[src/rtl/instr_fetch_unit.sv]
// Instruction fetch stage: holds the PC, fetches one word per instruction and hands it downstream.
// Latency: 1 + N cycles from REQ entry to instr_valid (N = cycles imem_ready stays low); minimum period 2 cycles.
// Backpressure: waits in REQ until imem_ready; holds instr/pc in HOLD until instr_ack.
//
// Ports:
//   clk, rst                  clock, synchronous active-high reset
//   imem_req/addr/ready/rdata instruction memory read handshake
//   instr_valid, instr, OP,   latched instruction and its decode fields
//   Funct, pc, pc_plus4       for the control unit
//   instr_ack, Jump, Branch,  downstream consume strobe with the next-PC
//   Zero                      decision inputs, sampled together
module instr_fetch_unit #(
  parameter int              WIDTH    = 32,
  parameter logic [WIDTH-1:0] RESET_PC = '0
) (
  input  logic             clk,
  input  logic             rst,
  output logic             imem_req,
  output logic [WIDTH-1:0] imem_addr,
  input  logic             imem_ready,
  input  logic [31:0]      imem_rdata,
  output logic             instr_valid,
  output logic [31:0]      instr,
  output logic [5:0]       OP,
  output logic [5:0]       Funct,
  output logic [WIDTH-1:0] pc,
  output logic [WIDTH-1:0] pc_plus4,
  input  logic             instr_ack,
  input  logic             Jump,
  input  logic             Branch,
  input  logic             Zero
);

  typedef enum logic [1:0] {
    IDLE = 2'd0,
    REQ  = 2'd1,
    HOLD = 2'd2
  } state_t;

  state_t           r_state;
  state_t           w_next_state;
  logic [WIDTH-1:0] r_pc;
  logic [31:0]      r_instr;
  logic [WIDTH-1:0] w_pc_plus4;
  logic [WIDTH-1:0] w_branch_off;
  logic [WIDTH-1:0] w_next_pc;
  logic             w_capture;
  logic             w_advance;

  // Jump target keeps the top four bits of pc+4, so WIDTH must be at least 29.
  assign w_pc_plus4   = r_pc + WIDTH'(4);
  assign w_branch_off = {{(WIDTH-18){r_instr[15]}}, r_instr[15:0], 2'b00};

  // An x on Jump/Branch/Zero falls through the if/else chain to the next
  // lower-priority choice, so it behaves as 0.
  always_comb begin
    w_next_pc = w_pc_plus4;
    if (Jump == 1'b1) begin
      w_next_pc = {w_pc_plus4[WIDTH-1:28], r_instr[25:0], 2'b00};
    end else if ((Branch & Zero) == 1'b1) begin
      w_next_pc = w_pc_plus4 + w_branch_off;
    end
  end

  assign w_capture = (r_state == REQ)  && imem_ready;
  assign w_advance = (r_state == HOLD) && instr_ack;

  always_comb begin
    w_next_state = r_state;
    case (r_state)
      IDLE:    w_next_state = REQ;
      REQ:     if (imem_ready) w_next_state = HOLD;
      HOLD:    if (instr_ack)  w_next_state = REQ;
      default: w_next_state = IDLE;
    endcase
  end

  always_ff @(posedge clk) begin
    if (rst) begin
      r_state <= IDLE;
      r_pc    <= RESET_PC;
      r_instr <= '0;
    end else begin
      r_state <= w_next_state;
      if (w_capture) r_instr <= imem_rdata;
      if (w_advance) r_pc    <= w_next_pc;
    end
  end

  // Handshake outputs decode the state register only; no input reaches them.
  assign imem_req    = (r_state == REQ);
  assign instr_valid = (r_state == HOLD);
  assign imem_addr   = r_pc;
  assign pc          = r_pc;
  assign pc_plus4    = w_pc_plus4;
  assign instr       = r_instr;
  assign OP          = r_instr[31:26];
  assign Funct       = r_instr[5:0];

endmodule

[config.mk]
export PLATFORM = asap7
export DESIGN_NAME = instr_fetch_unit
export DESIGN_NICKNAME = d
export VERILOG_FILES = /design/src/rtl/instr_fetch_unit.sv
export SDC_FILE = /design/constraint.sdc
export NUM_CORES = 1
export LEC_CHECK = 0
export ABC_AREA = 1
export BUFFER_PORTS_ARGS = -buffer_cell BUFx2_ASAP7_75t_R
export CORE_UTILIZATION = 35
export CORNER = BC
export CTS_CLUSTER_DIAMETER = 8
export DETAILED_ROUTE_END_ITERATION = 10
export PLACE_DENSITY = 0.71
export SETUP_SLACK_MARGIN = 15.0
export SLEW_MARGIN = 10
export SYNTH_ARGS = -nofsm -noshare
export SYNTH_HDL_FRONTEND = slang
export SYNTH_SLANG_ARGS = --single-unit
export TNS_END_PERCENT = 10
[constraint.sdc]
# times in ps, capacitances in fF
create_clock -name clk -period 303 [get_ports clk]
set_input_delay 15.15 -clock clk [delete_from_list [all_inputs] [get_ports clk]]
set_output_delay 15.15 -clock clk [all_outputs]
set_load 5 [all_outputs]
# --- Word-level counts from Yosys, hierarchy flattened ---
# Index checks and enable logic that the tools add are counted.
totals:
  reg_bits: 66
  inputBits: 39
  out_inout_bits: 142
classes:
  add_sub_neg: 2
  n_eq_ne: 4
  muxes: 5
  n_bitwise: 1
  n_reduce_logical: 4
ops:
  columns: ["op", "count"]
  rows:
  - ["$mux 32", 2]
  - ["$add 32x3->32 const B", 1]
  - ["$add 32x32->32", 1]
  - ["$pmux 2 s3", 1]
  - ["$mux 2", 2]
  - ["$ne 2x1->1 const B", 2]
  - ["$eq 2x1->1 const B", 1]
  - ["$eq 2x2->1 const B", 1]
  - ["$logic_and 1x1->1", 2]
  - ["$logic_not 2->1", 1]
  - ["$reduce_and 2->1", 1]
  - ["$and 1x1->1", 1]

# --- Depth between registers and ports, before layout ---
# Gate-level depths: netlist of run 1.
logic_depth:
  depth_word: 4
  ltp_mapped: 19

# --- Worst setup path after synthesis of run 1 ---
# OpenSTA, ideal clock, no wires.
synth_path:
  path_type: "register to register"
  start: "register r_pc[2] (netlist: imem_addr[2])"
  end: "register r_pc[23] (netlist: imem_addr[23])"
  setup_time_ps: 13.9
  arrival_ps: 329.1
  required_ps: 289.1
  slack_ps: -40.0
  stages_incl_launch_ff: 17
  synth_period_minus_slack_ps: 343.0
  cell_sequence: "DFFHQNx1 > BUFx6f > NOR2x2 > NAND2x2 > NOR2x2 > AOI21x1 > NOR2x2 > XOR2x2 > NAND2x2 > OAI21x1 > AOI21x1 > NOR2x2 > NOR2x1 > AND2x2 > NOR2x1 > OAI22x1 > AOI21x1"
synth_via:
  elab_chain_cells: 4
synth_lines:
  columns: ["element", "line", "text"]
  rows:
  - ["start: declaration", "42", "logic [WIDTH-1:0] r_pc;"]
  - ["start signal: assignment", "86", "if (w_advance) r_pc <= w_next_pc;"]
  - ["$add 32x3->32", "51", "assign w_pc_plus4 = r_pc + WIDTH'(4);"]
  - ["via pc_plus4[14]", "27", "output logic [WIDTH-1:0] pc_plus4,"]
  - ["$add 32x32->32", "61", "w_next_pc = w_pc_plus4 + w_branch_off;"]
  - ["$mux 32", "60", "end else if ((Branch & Zero) == 1'b1) begin"]
  - ["$mux 32", "58", "if (Jump == 1'b1) begin"]
# The timed path passes the listed nets, and every way through them passes these cells.
# A chain may end at the register's enable or synchronous reset.

# --- Final worst setup path of run 1 ---
layout_path:
  start: "register r_pc[11] (netlist: imem_addr[11])"
  end: "register r_pc[22] (netlist: imem_addr[22])"
layout_via:
  elab_chain_cells: 4
layout_lines:
  columns: ["element", "line"]
  rows:
  - ["$add 32x3->32 (*)", "51"]
  - ["$add 32x32->32", "61"]
  - ["$mux 32 (*)", "60"]
  - ["$mux 32 (*)", "58"]
# Every way passes the cells marked *; elsewhere a longest branch is shown, timed or not.

==> results.yml, run 1 <==
logic_synthesis:
  synth-main-ff-cell: "DFFHQNx1"
  synth_simple_gate_area_frac: 0.287
  post_synth_xor_area_fraction: 0.0610
  synthDistinctLibCells: 36
  netlist_area_um2: 99.9
  synth.avg_cell_area_um2: 0.109
  synth-compound-area-share: 0.332
  synth_comb_area_leader: "compound AO/OA/AOI/OAI gates"
  yosys_warnings: 1
  synth-async-reset-ratio: 0
  yosys.area_share.adder: 0.00802
  postSynthCellCount: 914
  synth_seq_area_share: 0.187
  synth.ff_latch_count: 64
finish:
  fillers: 1410
  n_antenna_cell: 0
  layout.nets: 1296
  register_cell_area_after_layout_um2: 18.7
  commonest_non_fill_non_tap_cell_in_the_layout: "BUFx2"
  area_used_by_multi_input_combinational_logic_um2: 69.8
  layout.cell_area.non_filler_um2: 133
  layout_common_cells: "BUFx2 (239), BUFx3 (145), INVx1 (128)"
  fraction_of_final_layout_cells_sized_beyond_drive_strength_1: 0.537
  instances_no_fill: 1384
  layout-area-overhead-vs-synth_pct: 33.5
clock_tree:
  htree_levels: 3
  cts_tree: "built"
  clockBufferDepth: 2
  clock_latency_ps: 50
  path_clk_slew_ps: 20
  cts.sinks: 64
  cts_buffers: 9
  clk_root_buffer_cell: "BUFx4"
power:
  pwr_density_cell_mw_per_mm2: 6910
  pwr-share-comb: 0.363
  vdd_ir_max_mv: 3.27
  clock_power_share: 0.258
  net-switching-power_mw: 0.350
  sw_frac_of_total: 0.380
  seqPwrFrac: 0.379
  power_report.internal_total_mw: 0.571
  static_leakage_power_nw: 101
global_routing:
  grt_pass1_vias: 8483
  grt_max_degree: 34
  grt_usage: 0.0954
  overflow: 0
  global_route_wire_length_before_repair_mm: 4.35
timing:
  worst_clock_skew_ps: 4.61
  timing.final.setup_violations: 21
  slew_violations: 0
  maxSlewHeadroom: 0.414
  final.min_clock_period_ps: 320
  rsz_0062_raised_after_global_routing: "yes"
  timing.fmax_mhz: 3120
  final-hold-violation-count: 0
  period_share: 1.06
  worst_pin_slew_ps: 187
  layout_setup_ws_ps: -17.3
worst_setup_path:
  critical-path-max-stage-delay_ps: 46
  critPathSlowestCell: "DFFHQNx1"
  crit_fanout: 4
  cp.arrival_ps: 356
  worstSetupPathDepth: 14
  worstPathRequired_ps: 339
  timing.setup.critical_path_class: "reg2reg"
  ff2ff_path_depth: 14
  cell_family_with_the_largest_share_of_critical_path_delay: "simple AND/OR/NAND/NOR gates"
  worst-r2r-setup-slack_ps: -17
  r2r-start: "imem_addr[11]"
  critical_path.startpoint_type: "flop"
  timing.critical_path.to: "imem_addr[22]"
  critical_path.reg2reg.endpoint: "imem_addr[22]"
  setup.worst_path.start: "imem_addr[11]"
  worstPathBufferInverterCount: 0
  setup.worst_path.end_class: "flop"
  critical_path.cell_chain: "NOR2x1 -> NAND2x1 -> NOR2x1 -> NAND3x1 -> XOR2x2 -> XOR2x2 -> NOR2x2 -> NAND3x1 -> NOR2x2 -> NOR2x2 -> OAI21x1 -> OAI21x1 -> OAI21x1 -> AOI21x1"
routing:
  detail-route-antenna-nets: 0
  m2Wirelength_um: 987
  drt_first_pass_iters: 4
  routed_length_per_instance_um: 2.02
  routed_via_density: 6.61
  m3WireLength_mm: 1.41
  dr.first_iter.drc_count: 139
  post_route_drc_violation_count: 0
  wl_m4_um: 305
  route.vias.total: 9151
  drt_wl_total_mm: 2.80
die:
  design.core.area_um2: 282
  die_area_um2: 357
  initial_util: 0.354
  pin_count: 181
  die_y_um: 18.9
  die_w_um: 18.9
  rows: 62
placement:
  hpwl_mm: 2.28
  detailed_place.area_um2: 124
  port-buffer-count: 174
  dpl_worst_slack_ps: -15.0
  dp_cells: 1291
  gp_congestion: 0.562
outcome:
  violations: "negative setup slack"
  outcome: "complete, but fails checks"
run:
  maxCapViolations: 0
min_path:
  hold_class: "in2reg"
cells by family after synthesis:
| logic type | Yosys count |
|---|---|
| flops | 64 |
| xor+xnor | 38 |
| other cells | 1 |
| buf+inv | 226 |
| fa+ha+maj | 5 |
| simple gates | 278 |
| compound gates | 302 |
per-layer routing:
metal  global-route usage  part of all wire  vias to the layer above
M7                      0                 0                        -
M6                      0                 0                        0
M5                 0.0236             0.034                        0
M4                 0.0266              0.11                      127
M3                  0.202              0.50                      605
M2                  0.209              0.35                     4854
M1                      -                 -                     3565
power by group through the flow:
stage          Sequential (mW)  Clock, mW  Combinational (mW)
6_report                 0.349      0.238               0.334
3_3_place_gp             0.362          0               0.308
3_5_place_dp             0.362          0               0.309
5_1_grt                  0.350      0.249               0.346
2_1_floorplan            0.362          0               0.230
4_1_cts                  0.350      0.239               0.330
worst min-delay path: stages:
cell and delay [ps]:
BUFx2 11, BUFx2 12, BUFx2 12, OA21x2 16
registers in the layout, summed over array words and instances (netlist names):
signal,count
instr,32
r_state,2
imem_addr,30
worst min-delay path by stage:
stage | start | slack [ps] | depth (start not counted) | to
after CTS | imem_rdata[9] | 0.2 | 4 | instr[9]
after global routing | imem_rdata[0] | 0.2 | 4 | instr[0]
after detailed placement | imem_rdata[0] | 32 | 2 | instr[0]
after floorplan | imem_rdata[0] | 21 | 1 | instr[0]
final | imem_rdata[1] | 2 | 4 | instr[1]
after global placement | imem_rdata[27] | 32 | 2 | instr[27]
repair_timing:
item | 4_1_cts | 5_1_grt
cloned | 1 | 0
endpoints found under the hold margin | 41 | 2
hold buffers | 68 | 2
endpoints found under the setup margin | 28 | 31
setup buffers | 1 | 5
gates resized for setup | 26 | 15
pin swaps | 25 | 40
synth_stat cells (all sizes together) (2+ instances only):
| cell type | n | area, um^2 |
|---|---|---|
| OAI21 | 71 | 8.28 |
| AOI21 | 60 | 7.00 |
| INV | 149 | 6.69 |
| NAND3 | 16 | 2.57 |
| AND3 | 17 | 1.49 |
| NOR2 | 108 | 10.7 |
| OA21 | 95 | 9.70 |
| NAND2 | 99 | 10.1 |
| NOR3 | 5 | 0.933 |
| AO221 | 4 | 0.583 |
| XNOR2 | 2 | 0.321 |
| AO21 | 47 | 4.13 |
| AND2 | 31 | 2.77 |
| DFFHQN | 64 | 18.7 |
| MAJ | 3 | 0.394 |
| FA | 2 | 0.408 |
| AO22 | 5 | 0.656 |
| OAI22 | 4 | 0.583 |
| OA22 | 2 | 0.292 |
| AOI22 | 6 | 0.875 |
| BUF | 77 | 5.72 |
| OA211 | 6 | 0.700 |
| XOR2 | 36 | 5.77 |
stage by stage:
stage / hold slack [ps] / TNS, ps / power (mW) / utilization
after floorplan: 20.7 / -537 / 0.592 / -
after global placement: 32.2 / -135 / 0.669 / 0.441
after detailed placement: 32.3 / -184 / 0.671 / 0.441
after CTS: 0.220 / -139 / 0.918 / 0.468
after global routing: 0.169 / -392 / 0.945 / 0.473
final: 2.47 / -193 / 0.922 / 0.473
cell type report:
class                           count  area share
Tie cell                            6     0.00197
Clock inverter                      7     0.00514
Clock buffer                        9     0.00689
Inverter                          149      0.0513
Multi-Input combinational cell    624       0.523
Timing Repair Buffer              401       0.244
Tap cell                          124      0.0271
Sequential cell                    64       0.140
(Power assumes the default switching activity.)
==> inputs of run 2 (changes only) <==
CORE_UTILIZATION = 38   (was 35)
PLACE_DENSITY = 0.75   (was 0.71)
==> run 2 against run 1 <==
The flow still finishes with violations (negative setup slack). Clock skew down 0.94 ps. Worst hold slack better by 0.21 ps. Utilization is 5.0 points higher. Total power rose by 15%. Via count shrank 0.54%. Sequential share of layout area down 0.13 points. Highest routed layer unchanged.
==> results.yml, run 2 (same netlist as run 1, synthesis figures left out) <==
outcome:
  outcome: "complete, but fails checks"
  violations: "negative setup slack"
placement:
  gp_congestion: 0.583
  port-buffer-count: 174
  hpwl_mm: 2.27
clock_tree:
  path_clk_slew_ps: 19
  clk_root_buffer_cell: "BUFx4"
  htree_levels: 3
  cts_tree: "built"
  clockBufferDepth: 2
  cts_buffers: 9
  clock_latency_ps: 49
  cts.sinks: 64
die:
  die_y_um: 18.2
  rows: 59
  die_area_um2: 332
  design.core.area_um2: 257
  pin_count: 181
  die_w_um: 18.2
  initial_util: 0.389
power:
  pwr_density_cell_mw_per_mm2: 7850
  power_report.internal_total_mw: 0.713
  static_leakage_power_nw: 103
  pwr-share-comb: 0.316
  vdd_ir_max_mv: 3.85
  p_total_mw: 1.06
  seqPwrFrac: 0.331
  clock_power_share: 0.352
  sw_frac_of_total: 0.325
  net-switching-power_mw: 0.344
routing:
  routed_via_density: 6.60
  routed_length_per_instance_um: 2.03
  drt_wl_total_mm: 2.80
  detail-route-antenna-nets: 0
  dr.first_iter.drc_count: 129
  route.vias.total: 9102
  post_route_drc_violation_count: 0
  drt_first_pass_iters: 4
timing:
  finalHoldWorstSlack_ps: 2.68
  timing.fmax_mhz: 3120
  period_share: 1.06
  worst_clock_skew_ps: 3.67
  final-hold-violation-count: 0
  layout_setup_ws_ps: -17.3
  rsz_0062_raised_after_global_routing: "yes"
  maxSlewHeadroom: 0.599
  timing.final.setup_violations: 18
  final.min_clock_period_ps: 320
  worst_pin_slew_ps: 128
  slew_violations: 0
finish:
  utilization: 0.523
  fillers: 1273
  fraction_of_final_layout_cells_sized_beyond_drive_strength_1: 0.537
  layout-area-overhead-vs-synth_pct: 34.7
  n_antenna_cell: 0
  layout_common_cells: "BUFx2 (239), BUFx3 (148), INVx1 (132)"
  commonest_non_fill_non_tap_cell_in_the_layout: "BUFx2"
  layout.nets: 1298
  largest_register_ffs: 32
worst_setup_path:
  worstPathRequired_ps: 339
  ff2ff_path_depth: 17
  setup.worst_path.end_class: "flop"
  cp.arrival_ps: 357
  critical_path.startpoint_type: "flop"
  timing.setup.critical_path_class: "reg2reg"
  crit_fanout: 3
global_routing:
  gr-usage-m4: 0.0279
  overflow: 0
  global_route_wire_length_before_repair_mm: 4.31
  grt_usage: 0.103
  busiest_layer: "M2"
  grt_util_m2: 0.225
  grt_max_degree: 47
  grt.m3_usage: 0.221
  grt_pass1_vias: 8613
min_path:
  hold-path-cell-count: 4
  hold_class: "in2reg"
run:
  maxCapViolations: 0
run 2: cell types whose count changed in the layout (fill, tap and decap cells not counted), sizes merged:
cell  previous run  this run
BUF            410       417
INV            156       151
run 2: timing repair:
action | in CTS | in global routing
gates resized for setup | 23 | 13
gates cloned | 1 | 0
pin swaps | 63 | 38
hold endpoints to repair | 44 | 0
endpoints found under the setup margin | 27 | 31
hold buffers | 67 | 0
setup buffers | 9 | 5
run 2: worst paths after layout:
path                                    start            end  slack, ps
worst min-delay path            imem_rdata[5]       instr[5]          3
worst min register to register      instr[22]  imem_addr[24]         45
worst max-delay path             imem_addr[2]  imem_addr[23]        -17
worst max register to register   imem_addr[2]  imem_addr[23]        -17
run 2: power by group through the flow:
stage	Clock (mW)	Combinational (mW)	Sequential, mW
after global routing	0.383	0.346	0.351
after detailed placement	0	0.309	0.362
after CTS	0.373	0.331	0.350
after global placement	0	0.307	0.362
after floorplan	0	0.230	0.362
final	0.373	0.334	0.350
run 2: worst max-delay path, cell delays in order (launching register included):
cell and delay [ps]:
DFFHQNx2 49, BUFx6f 17, XOR2x2 21, INVx2 7
FAx1 21, FAx1 21, INVx1 14, NAND3x1 19
AOI21x1 17, NAND2x1 17, AOI21x1 15, AOI21x1 21
NOR2x2 13, NOR2x1 14, OAI21x1 9, NOR2x1 11
OAI22x1 10, AOI21x1 9
run 2: layout make-up:
type	instances	area (um^2)	share of cell area
clock buffer	14	2.49	0.0185
tie	6	0.262	0.00195
tap	118	3.44	0.0256
clock inverter	2	0.219	0.00162
multi-input combinational	624	70.0	0.520
timing repair buffer	403	32.7	0.243
inverter	149	6.79	0.0505
sequential	64	18.7	0.139
run 2: through the flow:
stage               instances  setup WS (ps)  cell area, um^2  TNS, ps
floorplan                 919          -32.0              100     -537
global placement         1282          -15.2              124     -154
detailed placement       1282          -17.4              124     -195
CTS                      1375          -14.2              133     -147
global route             1380          -28.3              135     -407
finish                   1380          -17.3              135     -183
run 2: per-layer routing:
layer	vias to the layer above	share of wire	wire, um
M7	-	0	0
M3	573	0.51	1430
M1	3570	-	-
M4	128	0.12	322
M6	0	0	0
M5	0	0.035	98
M2	4831	0.34	948
==> inputs of run 3 (changes only) <==
SETUP_SLACK_MARGIN = 5.0   (was 15.0)
==> run 3 against run 2 <==
The run still ends with negative setup slack unresolved. Via count increased by 0.31%. Global-route usage barely moved. Cell area shrank 0.55%. Worst setup slack got worse by 1.7 ps. First-iteration DRC count is 3.1% higher. Register-to-register slack lost 2 ps. Worst hold slack better by 0.35 ps. Sequential cell count is the same. Maximum frequency fell by 0.53%. Routed wire length up 0.32%. Combinational power is essentially flat. Total power hardly changed. Critical path type unchanged. Critical endpoint is now imem_addr[22].
==> results.yml, run 3 (same netlist as run 1, synthesis figures left out) <==
worst_setup_path:
  cp.arrival_ps: 356
  critical_path.startpoint_type: "flop"
  critical-path-max-stage-delay_ps: 48
  worstPathBufferInverterCount: 1
  critPathMostFrequentCell: "NOR2x2"
  setup.worst_path.end_class: "flop"
  worstPathRequired_ps: 337
  critical_path.cell_chain: "NOR2x2 -> NAND2x2 -> BUFx6f -> NOR2x2 -> NAND3x1 -> XOR2x2 -> XOR2x2 -> NOR2x2 -> NAND3x1 -> NOR2x2 -> NOR2x2 -> OAI21x1 -> OAI21x1 -> OAI21x1 -> AOI21x1"
  cell_family_with_the_largest_share_of_critical_path_delay: "simple AND/OR/NAND/NOR gates"
  crit_fanout: 4
  timing.setup.critical_path_class: "reg2reg"
  critPathSlowestCell: "DFFHQNx2"
finish:
  layout.nets: 1297
  layout_common_cells: "BUFx2 (241), BUFx3 (147), INVx1 (134)"
  largest_register_ffs: 32
  n_antenna_cell: 0
  commonest_non_fill_non_tap_cell_in_the_layout: "BUFx2"
  fraction_of_final_layout_cells_sized_beyond_drive_strength_1: 0.529
  layout-area-overhead-vs-synth_pct: 34.0
power:
  vdd_ir_max_mv: 3.85
  pwr_density_cell_mw_per_mm2: 7890
  static_leakage_power_nw: 102
die:
  die_area_um2: 332
  initial_util: 0.389
  design.core.area_um2: 257
  die_y_um: 18.2
  die_w_um: 18.2
  rows: 59
  pin_count: 181
timing:
  timing.final.setup_violations: 22
  worst_pin_slew_ps: 133
  final.setup.tns_ps: -234
  rsz_0062_raised_after_global_routing: "yes"
  worst_clock_skew_ps: 3.62
  slew_violations: 0
  final.min_clock_period_ps: 322
  final-hold-violation-count: 0
  layout_setup_ws_ps: -19.0
  maxSlewHeadroom: 0.584
  timing.fmax_mhz: 3110
  period_share: 1.06
routing:
  drt_first_pass_iters: 4
  m2Wirelength_um: 958
  m3WireLength_mm: 1.43
  post_route_drc_violation_count: 0
  wl_m4_um: 321
  routed_length_per_instance_um: 2.04
  detail-route-antenna-nets: 0
  dr.first_iter.drc_count: 133
  routed_via_density: 6.62
  drt_wl_total_mm: 2.81
  route.vias.total: 9130
global_routing:
  grt_usage: 0.103
  overflow: 0
  grt_pass1_vias: 8603
  global_route_wire_length_before_repair_mm: 4.31
  grt_max_degree: 47
clock_tree:
  htree_levels: 3
  cts_buffers: 9
  clock_latency_ps: 49
  cts.sinks: 64
  path_clk_slew_ps: 19
  clk_root_buffer_cell: "BUFx4"
  clockBufferDepth: 2
  cts_tree: "built"
placement:
  gp_congestion: 0.583
  port-buffer-count: 174
  dpl_worst_slack_ps: -17.4
  hpwl_mm: 2.27
outcome:
  outcome: "complete, but fails checks"
  violations: "negative setup slack"
min_path:
  hold_class: "in2reg"
run:
  maxCapViolations: 0
run 3: cell types whose count changed in the layout (fill, tap and decap cells not counted), moves of 2 or more:
cell	change
NAND2x1	+2
NAND2x2	-2
NOR2x2	-4
BUFx2	+2
INVx1	+2
NOR2x1	+4
run 3: final timing paths:
path	from	endpoint	slack (ps)	depth (start not counted)
worst max-delay path	imem_addr[2]	imem_addr[22]	-19	15
worst min-delay path	imem_rdata[5]	instr[5]	3	4
worst max register to register	imem_addr[2]	imem_addr[22]	-19	15
worst min register to register	instr[22]	imem_addr[24]	44	3
run 3: cell type report:
type / count / area (um^2)
timing repair buffer: 402 / 32.5
tie: 6 / 0.262
multi-input combinational: 624 / 69.5
clock inverter: 2 / 0.219
tap: 118 / 3.44
inverter: 149 / 6.75
fill: 1289 / 123
sequential: 64 / 18.7
clock buffer: 14 / 2.49
run 3: per-layer routing:
metal	up-vias	global-route usage	share of wire
M1	3569	-	-
M2	4835	0.225	0.34
M3	595	0.221	0.51
M4	131	0.0279	0.11
M5	0	0.0245	0.035
M6	0	0	0
M7	-	0	0
run 3: repair_timing:
| item | CTS | global route |
|---|---|---|
| endpoints found under the setup margin | 25 | 27 |
| gates resized for setup | 15 | 4 |
| gates cloned | 1 | 0 |
| hold buffers | 67 | 0 |
| endpoints found under the hold margin | 44 | 0 |
| setup buffers | 9 | 4 |
| pin swaps | 52 | 35 |
run 3: worst reg2reg max path: stages (launching register included):
cell	delay, ps
DFFHQNx2	48
NOR2x2	18
NAND2x2	18
BUFx6f	15
NOR2x2	12
NAND3x1	26
XOR2x2	32
XOR2x2	31
NOR2x2	16
NAND3x1	21
NOR2x2	15
NOR2x2	12
OAI21x1	9
OAI21x1	14
OAI21x1	12
AOI21x1	10
run 3: where the power goes:
group	total [mW]	switching [mW]	internal (mW)	leakage, nW
Combinational	0.332	0.189	0.143	89.1
Clock	0.374	0.144	0.230	2.46
Sequential	0.350	0.0101	0.340	10.5
Total	1.06	0.343	0.713	102
run 3: per-stage QoR:
stage / hold WS (ps) / std cells / cell area, um^2 / total power, mW / util
2_1_floorplan: 20.7 / 919 / 100 / 0.592 / -
3_3_place_gp: 32.2 / 1282 / 124 / 0.669 / 0.482
3_5_place_dp: 32.3 / 1282 / 124 / 0.671 / 0.482
4_1_cts: 2.14 / 1375 / 133 / 1.05 / 0.518
5_1_grt: 0.183 / 1379 / 134 / 1.08 / 0.520
6_report: 3.03 / 1379 / 134 / 1.06 / 0.520
